**config.mk**
```make
export PLATFORM = asap7
export DESIGN_NAME = riscalar_reorder_buffer
export DESIGN_NICKNAME = d
export VERILOG_FILES = /design/src/rtl/riscalar_reorder_buffer.sv
export SDC_FILE = /design/constraint.sdc
export NUM_CORES = 1
export LEC_CHECK = 0
export BUFFER_PORTS_ARGS = -buffer_cell BUFx2_ASAP7_75t_R
export CAP_MARGIN = 20
export CORE_UTILIZATION = 30
export CORNER = TC
export CTS_CLUSTER_DIAMETER = 5
export DETAILED_ROUTE_END_ITERATION = 7
export MAX_ROUTING_LAYER = M5
export PLACE_DENSITY = 0.57
export SLEW_MARGIN = 15
export SYNTH_ARGS = -nofsm -noshare
export SYNTH_HDL_FRONTEND = slang
export SYNTH_SLANG_ARGS = --single-unit
```
**constraint.sdc**
```tcl
# times in ps, capacitances in fF
create_clock -name clk_in -period 2130 [get_ports clk_in]
set_input_delay 213 -clock clk_in [delete_from_list [all_inputs] [get_ports clk_in]]
set_output_delay 213 -clock clk_in [all_outputs]
set_load 1 [all_outputs]
```
**src/rtl/riscalar_reorder_buffer.sv**
```systemverilog
// Purpose: 8-entry in-order reorder buffer. It allocates at the tail, completes entries from the CDB,
//          commits in order at the head, and flushes everything on a mispredicted branch commit.
// Ports:   clk_in/rst_in (async active-high); alloc_* / ready_out / alloc_idx_out (issue side);
//          cdb_* (result broadcast); we_out/wa_out/wd_out/rob_ix_out (registered commit write);
//          flush_out/flush_addrs_out (registered squash report).
// Config:  define ROB_CDB_COMMIT_BYPASS_EN to let a CDB write to the head commit on the same edge.
module riscalar_reorder_buffer (
    input  logic               clk_in,
    input  logic               rst_in,
    input  logic               alloc_valid_in,
    input  logic               alloc_has_rd_in,
    input  logic [4:0]         alloc_rd_in,
    input  logic               alloc_is_branch_in,
    output logic               ready_out,
    output logic [2:0]         alloc_idx_out,
    input  logic               cdb_valid_in,
    input  logic [2:0]         cdb_rob_idx_in,
    input  logic signed [31:0] cdb_data_in,
    input  logic               cdb_mispredict_in,
    output logic               we_out,
    output logic [4:0]         wa_out,
    output logic signed [31:0] wd_out,
    output logic [2:0]         rob_ix_out,
    output logic               flush_out,
    output logic [4:0]         flush_addrs_out [7:0]
);

    typedef struct packed {
        logic               valid;
        logic               done;
        logic               has_rd;
        logic [4:0]         rd;
        logic               is_branch;
        logic               mispredict;
        logic signed [31:0] data;
    } rob_entry_t;

    rob_entry_t         ent_q [8];
    rob_entry_t         ent_d [8];
    logic [2:0]         head_q, head_d, tail_q, tail_d;
    logic [3:0]         count_q, count_d;
    logic               we_q, we_d, flush_q, flush_d;
    logic [4:0]         wa_q, wa_d;
    logic signed [31:0] wd_q, wd_d;
    logic [2:0]         ix_q, ix_d;
    logic [4:0]         faddr_q [8];
    logic [4:0]         faddr_d [8];

    logic               alloc_fire, cdb_hit, commit, c_has_rd, c_mis;
    logic [4:0]         c_rd;
    logic signed [31:0] c_data;

    assign ready_out     = (count_q < 4'd8);
    assign alloc_idx_out = tail_q;
    assign we_out        = we_q;
    assign wa_out        = wa_q;
    assign wd_out        = wd_q;
    assign rob_ix_out    = ix_q;
    assign flush_out     = flush_q;

    always_comb begin
        for (int i = 0; i < 8; i++) begin
            flush_addrs_out[7 - i] = faddr_q[7 - i];
        end
    end

    always_comb begin
        ent_d   = ent_q;
        head_d  = head_q;
        tail_d  = tail_q;
        count_d = count_q;
        we_d    = 1'b0;
        flush_d = 1'b0;
        wa_d    = wa_q;
        wd_d    = wd_q;
        ix_d    = ix_q;
        faddr_d = faddr_q;

        alloc_fire = alloc_valid_in && ready_out;
        // Late or duplicate broadcasts (free slot, already done) are dropped here.
        cdb_hit    = cdb_valid_in && ent_q[cdb_rob_idx_in].valid && !ent_q[cdb_rob_idx_in].done;

        commit   = ent_q[head_q].valid && ent_q[head_q].done;
        c_has_rd = ent_q[head_q].has_rd;
        c_rd     = ent_q[head_q].rd;
        c_data   = ent_q[head_q].data;
        c_mis    = ent_q[head_q].mispredict;
`ifdef ROB_CDB_COMMIT_BYPASS_EN
        // The head is not done yet, so a hit on it is the only way it can retire this edge.
        if (!commit && cdb_hit && (cdb_rob_idx_in == head_q)) begin
            commit = 1'b1;
            c_data = cdb_data_in;
            c_mis  = ent_q[head_q].is_branch && cdb_mispredict_in;
        end
`endif

        if (cdb_hit) begin
            ent_d[cdb_rob_idx_in].done       = 1'b1;
            ent_d[cdb_rob_idx_in].data       = cdb_data_in;
            ent_d[cdb_rob_idx_in].mispredict = ent_q[cdb_rob_idx_in].is_branch && cdb_mispredict_in;
        end

        // The head and tail coincide only when empty (no commit) or full (no alloc), so these never collide.
        if (commit) begin
            ent_d[head_q] = '0;
            head_d        = head_q + 3'd1;
            we_d          = c_has_rd;
            wa_d          = c_rd;
            wd_d          = c_data;
            ix_d          = head_q;
        end

        if (alloc_fire) begin
            ent_d[tail_q] = '{valid: 1'b1, done: 1'b0, has_rd: alloc_has_rd_in, rd: alloc_rd_in,
                              is_branch: alloc_is_branch_in, mispredict: 1'b0, data: '0};
            tail_d        = tail_q + 3'd1;
        end

        count_d = count_q + {3'b000, alloc_fire} - {3'b000, commit};

        // The mispredicted branch keeps its link write, but every other entry is squashed.
        // Any same-cycle allocation or CDB update is overridden by this clear.
        if (commit && c_mis) begin
            flush_d = 1'b1;
            for (int i = 0; i < 8; i++) begin
                faddr_d[i] = (ent_q[i].valid && ent_q[i].has_rd && (3'(i) != head_q)) ? ent_q[i].rd : 5'd0;
                ent_d[i]   = '0;
            end
            head_d  = 3'd0;
            tail_d  = 3'd0;
            count_d = 4'd0;
        end
    end

    always_ff @(posedge clk_in or posedge rst_in) begin
        if (rst_in) begin
            for (int i = 0; i < 8; i++) begin
                ent_q[i]   <= '0;
                faddr_q[i] <= 5'd0;
            end
            head_q  <= 3'd0;
            tail_q  <= 3'd0;
            count_q <= 4'd0;
            we_q    <= 1'b0;
            flush_q <= 1'b0;
            wa_q    <= 5'd0;
            wd_q    <= 32'sd0;
            ix_q    <= 3'd0;
        end else begin
            ent_q   <= ent_d;
            faddr_q <= faddr_d;
            head_q  <= head_d;
            tail_q  <= tail_d;
            count_q <= count_d;
            we_q    <= we_d;
            flush_q <= flush_d;
            wa_q    <= wa_d;
            wd_q    <= wd_d;
            ix_q    <= ix_d;
        end
    end

endmodule

```
# ---- After elaboration in Yosys (flattened, before gate mapping)
# Index checks and enable logic that the tools add are counted.
dict set report word_totals {
  reg_bits 428
  latch_bits 0
  ram_bits 0
  mem_bits_ro 0
  inputBits 47
  out_inout_bits 86
  elab_cells 163
  memories 0
}
dict set report op_classes {
  n_addsub 4
  mul 0
  div 0
  magnitude_cmp 7
  eq_ne 7
  shift 0
  mux 39
  bitwise_logic 5
  n_reduce_logical 29
}
# cell count
set op_table {}
lappend op_table {{336-bit bitwise mux} 4}
lappend op_table {{336-bit two-way mux} 4}
lappend op_table {{42-bit demux with 3-bit select} 5}
lappend op_table {{336-bit AND} 1}
lappend op_table {{336-bit NOT} 1}
lappend op_table {{42-bit binary-select mux with 3-bit select} 2}
lappend op_table {{42-bit two-way mux} 6}
lappend op_table {{41-bit two-way mux} 1}
lappend op_table {{5-bit two-way mux} 8}
lappend op_table {{33-bit two-way mux} 1}
lappend op_table {{32-bit two-way mux} 1}
lappend op_table {{1-bit logical AND} 25}
lappend op_table {{4-bit greater-or-equal comparator (second input constant)} 3}
lappend op_table {{4-bit by 1-bit < comparator with 1-bit output (second input constant)} 3}
lappend op_table {{3-bit two-way mux} 4}
lappend op_table {{3-bit inequality test (first input constant)} 4}
lappend op_table {{3-bit NOT with 4-bit output} 3}
lappend op_table {{3-bit by 1-bit adder with 3-bit output (second input constant)} 2}
lappend op_table {{2-bit by 3-bit inequality test with 1-bit output (first input constant)} 2}
lappend op_table {{4-bit by 1-bit adder with 4-bit output} 1}
lappend op_table {{4-bit < comparator (second input constant)} 1}
lappend op_table {{4-bit two-way mux} 1}
lappend op_table {{2-bit nonzero test} 2}
lappend op_table {{4-bit by 1-bit subtractor with 4-bit output} 1}
lappend op_table {{other kinds (4)} 5}

# ---- Logic depth before layout (Yosys ltp)
# Gate-level depths: netlist (run 1).
dict set report depth {
  depth_word 14
  depth_mapped 12
  depth_no_buf 10
}

# ---- Worst setup path after synthesis (run 1)
# No wires, ideal clock.
dict set report synth_path {
  path_kind {input -> register}
  startpoint {input port cdb_rob_idx_in[1]}
  endpoint {register ent_q[74] in the netlist's numbering}
  setup_ps 27.6
  arrival_ps 462.9
  required_time_ps 2102.4
  slack_ps 1639.5
  cell_stages 10
  n_path_buf 4
  cell_sequence {BUFx3 > NAND2x1 > OA21x2 > AO21x1 > OR4x1 > BUFx6f > OR4x1 > BUFx6f > BUFx6f > AOI211x1}
}
# element line_no
set synth_rtl {}
lappend synth_rtl {{start, declared} 17} ;# input logic [2:0] cdb_rob_idx_in,
lappend synth_rtl {{end signal, assigned} 150} ;# ent_q <= ent_d;
lappend synth_rtl {{end, declared} 38} ;# rob_entry_t ent_q [8];

==> results of run 1 <==
cell usage in the layout (no fill, tap or decap), types with 7 or more instances in the layout:
cell type and count:
DFFASRHQNx1_ASAP7_75t_R 428, TIEHIx1_ASAP7_75t_R 428, INVx1_ASAP7_75t_R 319, AOI211x1_ASAP7_75t_R 167, AND4x1_ASAP7_75t_R 166, OA211x2_ASAP7_75t_R 147, BUFx2_ASAP7_75t_R 136, AO21x1_ASAP7_75t_R 129
OR4x1_ASAP7_75t_R 103, AND2x2_ASAP7_75t_R 91, OA222x2_ASAP7_75t_R 74, OR3x1_ASAP7_75t_R 72, NAND2x1_ASAP7_75t_R 68, BUFx16f_ASAP7_75t_R 52, OAI21x1_ASAP7_75t_R 46, BUFx3_ASAP7_75t_R 33
AO22x1_ASAP7_75t_R 30, AO32x1_ASAP7_75t_R 27, AND3x1_ASAP7_75t_R 24, OA21x2_ASAP7_75t_R 15, OR2x2_ASAP7_75t_R 14, AOI21x1_ASAP7_75t_R 14, NOR2x1_ASAP7_75t_R 12, BUFx8_ASAP7_75t_R 12
INVx3_ASAP7_75t_R 7
area by class of cell:
type	count	area [um2]
inverter	324	14.29
tie	428	18.72
multi-input combinational	1227	142.5
clock buffer	73	20.09
sequential	428	162.2
clock inverter	33	5.963
fill	5274	734.7
tap	311	9.069
timing repair buffer	175	15.19
through the flow:
step / std cells / hold WS [ps] / power, mW
2_1_floorplan: 2640 / 54.76 / 0.8032
3_3_place_gp: 2889 / 56.36 / 0.8733
3_5_place_dp: 2889 / 56.68 / 0.8759
4_1_cts: 2995 / 56.39 / 1.212
5_1_grt: 2999 / 57.77 / 1.256
6_report: 2999 / 55.94 / 1.217
registers in the layout, indices dropped and copies added, names as in the netlist:
signal           flops
ent_q              336
flush_addrs_out     40
wd_out              32
wa_out               5
count_q              4
alloc_idx_out        3
head_q               3
rob_ix_out           3
flush_out            1
we_out               1
worst min path at each step:
stage / end / depth (start not counted) / slack [ps] / from
2_1_floorplan: flush_addrs_out[28] / 1 / 55 / flush_addrs_out[28]
3_3_place_gp: flush_addrs_out[13] / 1 / 56 / flush_addrs_out[13]
3_5_place_dp: flush_addrs_out[11] / 1 / 57 / flush_addrs_out[11]
4_1_cts: flush_addrs_out[11] / 1 / 56 / flush_addrs_out[11]
5_1_grt: flush_addrs_out[21] / 1 / 58 / flush_addrs_out[21]
6_report: flush_addrs_out[6] / 1 / 56 / flush_addrs_out[6]
kinds of logic (layout without fill, tap and decap cells):
family	after synthesis	after routing	share of synthesized area [%]
AOI/OAI and AO/OA	661	661	26.07
and+or+nand+nor	560	560	15.78
buffers and inverters	557	605	9.843
DFF	428	428	48.00
xor gates and xnor gates	5	5	0.2372
adders and majority gates	1	1	0.06039
other	1	428	0.01294
worst register-to-register path: stages, from the launching register on:
cell and delay [ps]:
DFFASRHQNx1_ASAP7_75t_R 68, BUFx6f_ASAP7_75t_R 70, OR3x1_ASAP7_75t_R 61, OAI21x1_ASAP7_75t_R 17, AOI22x1_ASAP7_75t_R 39, AO211x2_ASAP7_75t_R 47
INVx2_ASAP7_75t_R 28, BUFx3_ASAP7_75t_R 83, AO221x2_ASAP7_75t_R 143, AOI211x1_ASAP7_75t_R 60
where the power goes:
part | total [mW] | switching [mW] | internal (mW)
clock | 0.337 | 0.129 | 0.208
sequential | 0.401 | 0.0640 | 0.337
combinational | 0.478 | 0.264 | 0.215
total | 1.22 | 0.457 | 0.759
routing by layer:
layer / up-vias / part of all wire [%]
M1: 8508 / -
M2: 14770 / 38
M3: 1723 / 48
M4: 227 / 11
M5: 0 / 2.4
M6: 0 / 0
M7: - / 0
==> tab_implementation.tex, run 1 <==
\begin{tabular}{lr}
\hline
Metric & Value \\
\hline
\multicolumn{2}{l}{\textbf{Status}} \\
Result of the run & finished, final reports clean \\
\multicolumn{2}{l}{\textbf{Timing}} \\
RSZ-0062 raised after global routing & false \\
Max Fclk & 1445 MHz \\
Rel. slew slack & 7.197\% \\
Setup Skew & approximately 12 ps \\
Worst-case setup margin in the final layout & 1438 ps \\
Total setup violations reported at the end of the flow & 0 \\
Final total negative setup slack & 0 ps \\
Endpoints failing hold & 0 \\
Pins Over Slew Limit & 0 \\
Period Utilization, post-route & 32.50\% \\
Worst-margin pin slew & 297.0 ps \\
Post-route minimum period & 692.2 ps \\
\multicolumn{2}{l}{\textbf{Critical path}} \\
Bufs and invs on worst path & 4 \\
Capture point of the critical path & ent\_q[87] \\
Reg2Reg Depth & 9 \\
Critical Path Stages & 9 \\
Type of element launching the critical path & input pin \\
Worst Setup Path Type & input pin to register \\
Max stage delay cell, worst path & OR4x1\_ASAP7\_75t\_R \\
Top delay family on crit path & buffers and inverters \\
Ordered cell list for the critical path & BUFx2 -> INVx1 -> OR3x1 -> AOI21x1 -> OR4x1 -> BUFx3 -> OR5x1 -> BUFx3 -> AOI211x1 \\
FF-to-FF setup slack & roughly 1500 ps \\
Endpoint of the most critical register-to-register path & ent\_q[10] \\
Critical Path AT & between 700 and 800 ps \\
Required time of the critical path & 2213 ps \\
R2R Path Start & head\_q[1] \\
Stage delay of the slowest cell on the critical path & 104 ps \\
Type of destination of the critical path & register \\
CP max FO & 73 \\
Critical Path Source & cdb\_rob\_idx\_in[1] \\
Library cell appearing most often on the critical path & BUFx3\_ASAP7\_75t\_R \\
\multicolumn{2}{l}{\textbf{Global routing}} \\
Gr busiest metal & M2 \\
M2 Track Usage GR & 22.22\% \\
First-pass GRT wire length & around 14000 um \\
Vias in the first global route & 22000 \\
Total global-route track usage & between 10\% and 20\% \\
M3 Resource Use GR & a little under a fifth \\
Aggregate global routing overflow & 0 \\
Maximum number of pins on one net before global-route repair & around 170 \\
M4 GRT Util & under 10\% \\
\multicolumn{2}{l}{\textbf{Floorplanning}} \\
Starting density of the core & 30.11\% \\
Number of rows in the core area & 124 \\
Core Region & 1123 um2 \\
Overall die area & 1265 um2 \\
I/O pins & 133 \\
Vertical die dimension & $\sim$36 um \\
Width of the chip & 35.57 um \\
\multicolumn{2}{l}{\textbf{Yosys}} \\
Post-synthesis instance total & 2213 \\
Sequential share of the synthesized area & 48.00\% \\
Number of library cell types mapped by synthesis & 37 \\
Dominant cell by count in the synthesized netlist & DFFASRHQNx1\_ASAP7\_75t\_R \\
Average size of a mapped cell & 0.1527 um2 \\
Share of async-settable or async-resettable flops after synthesis & between 90\% and 100\% \\
Count of warnings emitted by yosys & 1 \\
Cell type contributing the most total cell area after synthesis & DFFASRHQNx1\_ASAP7\_75t\_R \\
Most frequent cells after synthesis & 428 x DFFASRHQNx1\_ASAP7\_75t\_R, 320 x INVx1\_ASAP7\_75t\_R, 184 x BUFx2\_ASAP7\_75t\_R \\
Share of the synthesized area in the top cell type & a little under 50\% \\
Number of synthesized register bits & 428 \\
Cell area after technology mapping & approximately 340 um2 \\
Main synth FF type & DFFASRHQNx1\_ASAP7\_75t\_R \\
Synth top area cells & DFFASRHQNx1\_ASAP7\_75t\_R 48\%, AOI211x1\_ASAP7\_75t\_R 8.6\%, OA211x2\_ASAP7\_75t\_R 5.1\% \\
\multicolumn{2}{l}{\textbf{Clock network}} \\
Number of buffers on the longest clock path & 3 \\
Number of buffers added for setup after CTS & 0 \\
Clock-pin slew on the worst setup and hold paths & 12 ps \\
CTS tree & built \\
Hold Buf Count CTS & 0 \\
Quantity of gates resized following cts & 0 \\
Number of clock buffers inserted by TritonCTS & 56 \\
Total number of clock tree sinks & $\sim$430 \\
Latest clock arrival within the worst-skew pair & 107 ps \\
Buffer cell driving the clock tree root & BUFx8\_ASAP7\_75t\_R \\
Maximum level of the CTS H-tree & 2 \\
\multicolumn{2}{l}{\textbf{Detailed routing}} \\
DR WL M3 & 4869 um \\
Total wirelength of the detailed-routed design & 10060 um \\
Routed via count divided by cell count & 8.413 \\
DRT Pass-1 Iters & 4 \\
DR DRC count & 0 \\
DR WL/cell & roughly 3.4 um \\
Antenna-violating nets left & 0 \\
Violation count after the first detailed-route iteration & approximately 730 \\
M4 Wirelength & approximately 1100 um \\
Routed M2 length & 3833 um \\
Vias after detailed routing & 25230 \\
\multicolumn{2}{l}{\textbf{Pwr}} \\
Maximum resistive drop on vdd & 1466 uV \\
Leakage power of the design & 255.4 nW \\
Power density over the cells & 3135 nW/um2 \\
\multicolumn{2}{l}{\textbf{Placement}} \\
Estimated wirelength of the detail-placed design & 5951 um \\
DP Worst Slack & 1336 ps \\
Port Buffer Count & 132 \\
Post-place instance area & 360.3 um2 \\
Gp weighted congestion & slightly above 0.6 \\
\multicolumn{2}{l}{\textbf{Final layout}} \\
Final std cell area, no fill & approximately 390 um2 \\
Layout Utilization & 34.56\% \\
Layout Area Growth over Synthesis & 14.81\% \\
Fin nets & $\sim$2700 \\
Share of final-layout standard cells stronger than drive strength 1 & 23.70\% \\
Diode count & 0 \\
\multicolumn{2}{l}{\textbf{Min path}} \\
Worst hold path class & register to register \\
\multicolumn{2}{l}{\textbf{Run}} \\
Count of maximum capacitance violations & 0 \\
\hline
\end{tabular}
Power figures use the tool's default switching activity.
==> inputs of run 2 (changes only) <==
- PLACE_DENSITY: 0.57 -> 0.59
- clock period: 2130 -> 570 ps (I/O delays scaled with it)
==> run 2 against run 1 <==
Compared with the run above:
- register-to-register slack worse by 1400 ps
- non-clock buffer count up 26
- final area up 1.5%
- clock power rose to 4.3 times the previous value
- clock skew up 0.24 ps
- total power rose to 3.9 times the previous value
- via count up 2.4%
- setup slack worse by 1400 ps
- sequential share of layout area down 0.62 points
- critical path type is now register to register
- highest routed layer unchanged
==> tab_implementation.tex, run 2 (same netlist as run 1, synthesis figures left out) <==
\begin{tabular}{lr}
\hline
Metric & Value \\
\hline
\multicolumn{2}{l}{\textbf{Floorplanning}} \\
Starting density of the core & 30.11\% (unchanged) \\
Width of the chip & 35.57 um (unchanged) \\
Vertical die dimension & 35.57 um (unchanged) \\
I/O pins & 133 (unchanged) \\
Number of rows in the core area & 124 (unchanged) \\
Core Region & 1123 um2 (unchanged) \\
Overall die area & 1265 um2 (unchanged) \\
\multicolumn{2}{l}{\textbf{Timing}} \\
Rel. slew slack & 25.48\% (+18 points) \\
Worst-margin pin slew & 238.5 ps (-58.50 ps) \\
Post-route minimum period & 517.9 ps \\
Setup Skew & 12.53 ps (+0.2351 ps) \\
RSZ-0062 raised after global routing & false \\
Period Utilization, post-route & between 90 and 100\% \\
Final total negative setup slack & 0 ps (unchanged) \\
Worst-case setup margin in the final layout & 52.10 ps (-1386 ps) \\
Max Fclk & 1931 MHz \\
Pins Over Slew Limit & 0 (unchanged) \\
Endpoints failing hold & 0 (unchanged) \\
Total setup violations reported at the end of the flow & 0 (unchanged) \\
\multicolumn{2}{l}{\textbf{Pwr}} \\
Part of the total power dissipated in the clock network & 30.4\% (+2.7 points) \\
Leakage power of the design & 266.2 nW (+4.2\%) \\
Power density over the cells & 12060 nW/um2 (+280\%) \\
Sequential share of power & 31.6\% (-1.3 points) \\
Cell internal power dissipation & 3.009 mW (+300\%) \\
Net Sw Frac & 36.66\% (-0.91 points) \\
Comb pwr share & 38.0\% (-1.3 points) \\
Switching component of the power & 1.741 mW (+280\%) \\
Total power & 4.750 mW (+290\%) \\
Maximum resistive drop on vdd & 4628 uV (+220\%) \\
\multicolumn{2}{l}{\textbf{Clock network}} \\
Quantity of gates resized following cts & 0 (unchanged) \\
CTS tree & built \\
Total number of clock tree sinks & 428 (unchanged) \\
Buffer cell driving the clock tree root & BUFx8\_ASAP7\_75t\_R \\
Latest clock arrival within the worst-skew pair & 102 ps (-5 ps) \\
Clock-pin slew on the worst setup and hold paths & 10 ps (-2 ps) \\
Number of clock buffers inserted by TritonCTS & 69 (+23\%) \\
Number of buffers on the longest clock path & 3 (unchanged) \\
Maximum level of the CTS H-tree & 3 (+1) \\
\multicolumn{2}{l}{\textbf{Final layout}} \\
Fin nets & 2727 (+1.5\%) \\
Number of flip-flops in the largest register & 336 (unchanged) \\
Layout Area Growth over Synthesis & 16.53\% \\
Share of final-layout standard cells stronger than drive strength 1 & 24.87\% (+1.2 points) \\
Most frequent cells in the layout & 428 x DFFASRHQNx1\_ASAP7\_75t\_R, 428 x TIEHIx1\_ASAP7\_75t\_R, 319 x INVx1\_ASAP7\_75t\_R \\
Largest register by flop count & ent\_q \\
Diode count & 0 (unchanged) \\
Layout Utilization & 35.08\% (+0.52 points) \\
\multicolumn{2}{l}{\textbf{Global routing}} \\
Maximum number of pins on one net before global-route repair & 166 (-1.8\%) \\
Total global-route track usage & 12.23\% (+0.13 points) \\
Aggregate global routing overflow & 0 (unchanged) \\
Vias in the first global route & 21920 (-0.36\%) \\
First-pass GRT wire length & 14510 um (+0.10\%) \\
\multicolumn{2}{l}{\textbf{Critical path}} \\
Reg2Reg Depth & 8 (-1) \\
Type of element launching the critical path & register \\
CP max FO & 82 (+12\%) \\
FF-to-FF setup slack & 52 ps (-1431 ps) \\
R2R Path Start & head\_q[1] \\
Worst Setup Path Type & register to register \\
Type of destination of the critical path & register \\
Required time of the critical path & 658 ps (-1555 ps) \\
Endpoint of the most critical register-to-register path & ent\_q[156] \\
Critical Path AT & 606 ps (-169 ps) \\
\multicolumn{2}{l}{\textbf{Detailed routing}} \\
Vias after detailed routing & 25820 (+2.4\%) \\
Routed via count divided by cell count & 8.492 (+0.94\%) \\
Antenna-violating nets left & 0 (unchanged) \\
Violation count after the first detailed-route iteration & 817 (+12\%) \\
Total wirelength of the detailed-routed design & 10210 um (+1.5\%) \\
DRT Pass-1 Iters & 4 (unchanged) \\
DR DRC count & 0 (unchanged) \\
DR WL/cell & 3.357 um (about the same) \\
\multicolumn{2}{l}{\textbf{Min path}} \\
Endpoint, Worst Hold & ent\_q[38] \\
Cell count of the worst hold path & 3 (+2) \\
Worst hold path class & input pin to register \\
Hold Startpoint & alloc\_rd\_in[4] \\
\multicolumn{2}{l}{\textbf{Run}} \\
Count of maximum capacitance violations & 0 (unchanged) \\
\multicolumn{2}{l}{\textbf{Placement}} \\
DP Worst Slack & 61.87 ps (-1274 ps) \\
Port Buffer Count & 132 (unchanged) \\
Estimated wirelength of the detail-placed design & 6137 um (+3.1\%) \\
Gp weighted congestion & 0.6230 (+1.8\%) \\
\multicolumn{2}{l}{\textbf{Status}} \\
Result of the run & finished, final reports clean \\
\hline
\end{tabular}
[run 2: changes by cell type in the layout (fill, tap and decap cells not counted), sizes merged]
| cell | delta |
|---|---|
| CKINVDC | -3 |
| INV | -2 |
| BUF | +47 |
[run 2: area by class of cell]
| cell class | count | area (um2) |
|---|---|---|
| fillers | 5270 | 728.8 |
| flip-flops and latches | 428 | 162.2 |
| multi-input cells | 1227 | 142.5 |
| clock buffers | 94 | 24.71 |
| tie cells | 428 | 18.72 |
| repair buffers | 201 | 17.28 |
| inverters | 324 | 14.39 |
| well taps | 311 | 9.069 |
| clock inverters | 28 | 4.972 |
[run 2: what timing repair did]
action,CTS,global route
endpoints found under the setup margin,0,0
endpoints found under the hold margin,84,0
setup buffers,0,0
hold buffers,9,0
[run 2: worst max-delay path by stage]
| stage | start | end | slack [ps] | cells past startpoint |
|---|---|---|---|---|
| 2_1_floorplan | rst_in | alloc_idx_out[0] | 125 | 1 |
| 3_3_place_gp | head_q[1] | ent_q[138] | 63 | 8 |
| 3_5_place_dp | head_q[1] | ent_q[140] | 62 | 8 |
| 4_1_cts | head_q[1] | ent_q[126] | 56 | 8 |
| 5_1_grt | head_q[1] | ent_q[146] | 43 | 8 |
| 6_report | head_q[1] | ent_q[156] | 52 | 8 |
[run 2: routing by layer]
metal / global-route usage, % / wire length [um] / vias to the layer above
M1: - / - / 8589
M2: 22.95 / 3862 / 15060
M3: 18.39 / 4851 / 1952
M4: 2.887 / 1250 / 227
M5: 1.804 / 244 / 0
M6: - / 0 / 0
M7: - / 0 / -
[run 2: metrics by stage]
step                      cell area, um2  instances  hold WS (ps)
after global placement             363.1       2909         56.45
after CTS                          393.4       3040         1.664
after global routing               393.9       3041         1.893
after floorplan                    356.7       2640         54.76
final                              393.9       3041         7.991
after detailed placement           363.1       2909         56.68
[run 2: critical path, stage by stage (launching register included)]
cell                     delay [ps]
DFFASRHQNx1_ASAP7_75t_R          84
BUFx6f_ASAP7_75t_R               46
NAND2x1_ASAP7_75t_R              25
OA211x2_ASAP7_75t_R              33
NOR3x1_ASAP7_75t_R               16
AO211x2_ASAP7_75t_R              30
BUFx6f_ASAP7_75t_R               41
OA211x2_ASAP7_75t_R             117
OA211x2_ASAP7_75t_R              80
[run 2: power groups by stage]
stage / sequential [mW] / clock [mW] / combinational (mW)
floorplan: 1.46 / 0 / 1.53
global placement: 1.51 / 0 / 1.78
detailed placement: 1.51 / 0 / 1.79
CTS: 1.50 / 1.45 / 1.79
global route: 1.52 / 1.48 / 1.88
finish: 1.50 / 1.44 / 1.81
==> inputs of run 3 (changes only) <==
- ABC_AREA: default -> 1
- CTS_BUF_LIST: default -> BUFx8_ASAP7_75t_R
- GPL_TIMING_DRIVEN: default -> 0
==> run 3 against run 2 <==
Compared with the run above:
- clock power fell by 26%
- sequential cell count stayed put
- sequential power fell by 7%
- utilization about the same
- largest power group unchanged
- wire length rose by 17%
==> tab_implementation.tex, run 3 <==
\begin{tabular}{lr}
\hline
Metric & Value \\
\hline
\multicolumn{2}{l}{\textbf{Global routing}} \\
Total global-route track usage & 13.08\% (+0.85 points) \\
Vias in the first global route & 23180 (+5.7\%) \\
Maximum number of pins on one net before global-route repair & 112 (-33\%) \\
Aggregate global routing overflow & 0 (unchanged) \\
First-pass GRT wire length & 16430 um (+13\%) \\
\multicolumn{2}{l}{\textbf{Yosys}} \\
Synth top area cells & DFFASRHQNx1\_ASAP7\_75t\_R 43\%, NAND3x1\_ASAP7\_75t\_R 11\%, AOI21x1\_ASAP7\_75t\_R 8.9\% \\
Post-synthesis compound-gate area fraction & 23.02\% (-3.1 points) \\
Count of warnings emitted by yosys & 1 (unchanged) \\
Largest family of logic cells by synthesized area & simple AND/OR/NAND/NOR gates \\
Main synth FF type & DFFASRHQNx1\_ASAP7\_75t\_R \\
Share of the synthesized area in the top cell type & 43.48\% (-4.5 points) \\
Share of async-settable or async-resettable flops after synthesis & 100.0\% (unchanged) \\
Average size of a mapped cell & 0.1449 um2 (-5.1\%) \\
Number of library cell types mapped by synthesis & 37 (unchanged) \\
Cell type contributing the most total cell area after synthesis & DFFASRHQNx1\_ASAP7\_75t\_R \\
Most frequent cells after synthesis & 428 x DFFASRHQNx1\_ASAP7\_75t\_R, 367 x INVx1\_ASAP7\_75t\_R, 286 x AOI21x1\_ASAP7\_75t\_R \\
Cell area after technology mapping & 373.2 um2 (+10\%) \\
Adder and majority gate portion of the synthesized area & 0.05470\% (-0.0057 points) \\
Area fraction in and, or, nand and nor cells after synthesis & 23.70\% (+7.9 points) \\
Parity-gate share of the synthesized area counting xor and xnor cells & 0.1289\% (-0.11 points) \\
Sequential share of the synthesized area & 43.48\% (-4.5 points) \\
Dominant cell by count in the synthesized netlist & DFFASRHQNx1\_ASAP7\_75t\_R \\
Post-synthesis instance total & 2575 (+16\%) \\
Number of synthesized register bits & 428 (unchanged) \\
\multicolumn{2}{l}{\textbf{Final layout}} \\
Fin nets & 3253 (+19\%) \\
Most frequent cells in the layout & 428 x DFFASRHQNx1\_ASAP7\_75t\_R, 428 x TIEHIx1\_ASAP7\_75t\_R, 379 x INVx1\_ASAP7\_75t\_R \\
Layout Area Growth over Synthesis & 16.08\% \\
Share of final-layout standard cells stronger than drive strength 1 & 19.83\% (-5.0 points) \\
Largest register by flop count & ent\_q \\
Layout Utilization & 35.05\% (about the same) \\
Number of flip-flops in the largest register & 336 (unchanged) \\
Layout fillers & 5901 (+12\%) \\
Diode count & 0 (unchanged) \\
\multicolumn{2}{l}{\textbf{Floorplanning}} \\
Width of the chip & 37.27 um (+4.8\%) \\
Core Region & 1236 um2 (+10\%) \\
Starting density of the core & 30.20\% (+0.092 points) \\
Number of rows in the core area & 130 (+4.8\%) \\
Overall die area & 1389 um2 (+9.8\%) \\
Vertical die dimension & 37.27 um (+4.8\%) \\
I/O pins & 133 (unchanged) \\
\multicolumn{2}{l}{\textbf{Timing}} \\
Pins Over Slew Limit & 0 (unchanged) \\
Total setup violations reported at the end of the flow & 0 (unchanged) \\
Worst-case setup margin in the final layout & 89.48 ps (+37.39 ps) \\
Max Fclk & 2081 MHz (+7.8\%) \\
RSZ-0062 raised after global routing & false \\
Worst-margin pin slew & 263.0 ps (+24.54 ps) \\
Rel. slew slack & 17.81\% (-7.7 points) \\
Endpoints failing hold & 0 (unchanged) \\
Post-route minimum period & 480.5 ps (-37.39 ps) \\
Period Utilization, post-route & 84.30\% (-6.6 points) \\
Setup Skew & 7.626 ps (-4.905 ps) \\
\multicolumn{2}{l}{\textbf{Detailed routing}} \\
Top layer reached by signal wires & M5 \\
DR DRC count & 0 (unchanged) \\
DRT Pass-1 Iters & 6 (+2) \\
Routed via count divided by cell count & 7.709 (-9.2\%) \\
Antenna-violating nets left & 0 (unchanged) \\
Total wirelength of the detailed-routed design & 11940 um (+17\%) \\
M4 Wirelength & 1346 um (+7.7\%) \\
DR WL/cell & 3.317 um (-1.2\%) \\
Routed M2 length & 4545 um (+18\%) \\
DR WL M3 & 5769 um (+19\%) \\
Violation count after the first detailed-route iteration & 517 (-37\%) \\
Vias after detailed routing & 27750 (+7.4\%) \\
\multicolumn{2}{l}{\textbf{Clock network}} \\
Quantity of gates resized following cts & 0 (unchanged) \\
Clock-pin slew on the worst setup and hold paths & 14 ps (+4 ps) \\
Hold Buf Count CTS & 10 (+1) \\
Latest clock arrival within the worst-skew pair & 98 ps (-4 ps) \\
Buffer cell driving the clock tree root & BUFx8\_ASAP7\_75t\_R \\
Number of clock buffers inserted by TritonCTS & 88 (+28\%) \\
Number of buffers added for setup after CTS & 0 (unchanged) \\
Total number of clock tree sinks & 428 (unchanged) \\
CTS tree & built \\
Number of buffers on the longest clock path & 3 (unchanged) \\
Maximum level of the CTS H-tree & 3 (unchanged) \\
\multicolumn{2}{l}{\textbf{Placement}} \\
Estimated wirelength of the detail-placed design & 8658 um (+41\%) \\
Port Buffer Count & 99 (-25\%) \\
Gp weighted congestion & 0.6503 (+4.4\%) \\
DP Worst Slack & 99.56 ps (+37.69 ps) \\
\multicolumn{2}{l}{\textbf{Critical path}} \\
Type of destination of the critical path & register \\
Required time of the critical path & 643 ps (-15 ps) \\
CP max FO & 10 (-88\%) \\
Critical Path AT & 554 ps (-53 ps) \\
Type of element launching the critical path & register \\
Worst Setup Path Type & register to register \\
\multicolumn{2}{l}{\textbf{Run}} \\
Count of maximum capacitance violations & 0 (unchanged) \\
\multicolumn{2}{l}{\textbf{Pwr}} \\
Power density over the cells & 10410 nW/um2 (-14\%) \\
Total power & 4.508 mW (-5.1\%) \\
Maximum resistive drop on vdd & 2795 uV (-40\%) \\
Leakage power of the design & 303.0 nW (+14\%) \\
\multicolumn{2}{l}{\textbf{Status}} \\
Result of the run & finished, final reports clean \\
\multicolumn{2}{l}{\textbf{Min path}} \\
Worst hold path class & input pin to async pin \\
\hline
\end{tabular}
[run 3: routing by layer]
layer  global-route usage [%]  up-vias
M1                          -     9345
M2                      24.02    16250
M3                      20.23     1930
M4                      3.065      224
M5                      1.734        0
M6                          -        0
M7                          -        -
[run 3: worst max-delay path, stage by stage (launching register included)]
cell and delay [ps]:
DFFASRHQNx1_ASAP7_75t_R 69, BUFx6f_ASAP7_75t_R 32, AND2x4_ASAP7_75t_R 27, BUFx4f_ASAP7_75t_R 29, AOI22x1_ASAP7_75t_R 22, NAND2x1_ASAP7_75t_R 15, AND2x2_ASAP7_75t_R 34, NAND2x1_ASAP7_75t_R 27
NAND2x1_ASAP7_75t_R 31, AOI21x1_ASAP7_75t_R 35, INVx2_ASAP7_75t_R 43, BUFx4f_ASAP7_75t_R 47, AOI21x1_ASAP7_75t_R 20
[run 3: report_power, final]
group	total (mW)	leakage [nW]	internal [mW]	switching, mW
clock network	1.06	28.0	0.620	0.437
logic	2.06	209	0.756	1.31
registers	1.39	65.7	1.20	0.184
[run 3: cell type report]
type	count	area, um2	share of cell area [%]
tap	326	9.506	2.194
clock inverter	59	4.651	1.074
inverter	373	16.59	3.830
multi-input combinational	1531	175.0	40.40
buffer	242	19.44	4.487
clock buffer	99	17.32	3.999
tie	428	18.72	4.322
timing repair buffer	113	9.696	2.238
sequential	428	162.2	37.45
[run 3: kinds of logic (layout without fill, tap and decap cells)]
kind of cell    count (synthesis)  count (layout)
fa+ha+maj                       1               1
other cells                     1             428
compound gates                747             747
simple gates                  780             780
flops                         428             428
buf+inv                       615             886
xor+xnor                        3               3
[run 3: path summary, 6_finish.rpt]
path | from | endpoint | slack [ps] | cells past startpoint
setup / recovery | head_q[0] | ent_q[24] | 89 | 12
min in group clk_in | alloc_rd_in[0] | ent_q[328] | 14 | 4
setup reg to reg | head_q[0] | ent_q[24] | 89 | 12
hold reg to reg | ent_q[291] | ent_q[291] | 56 | 1
max in group asynchronous | rst_in | ent_q[181] | 341 | 6
hold / removal | rst_in | ent_q[144] | 8 | 4
[run 3: metrics by stage]
step                TNS (ps)  hold WS [ps]  instances  area [um2]
floorplan                  0         53.15       3002       391.9
global placement      -18470         55.80       3427       408.6
detailed placement         0         56.37       3431       410.5
CTS                        0         3.271       3599       433.2
global route               0         3.341       3599       433.2
finish                     0         7.509       3599       433.2
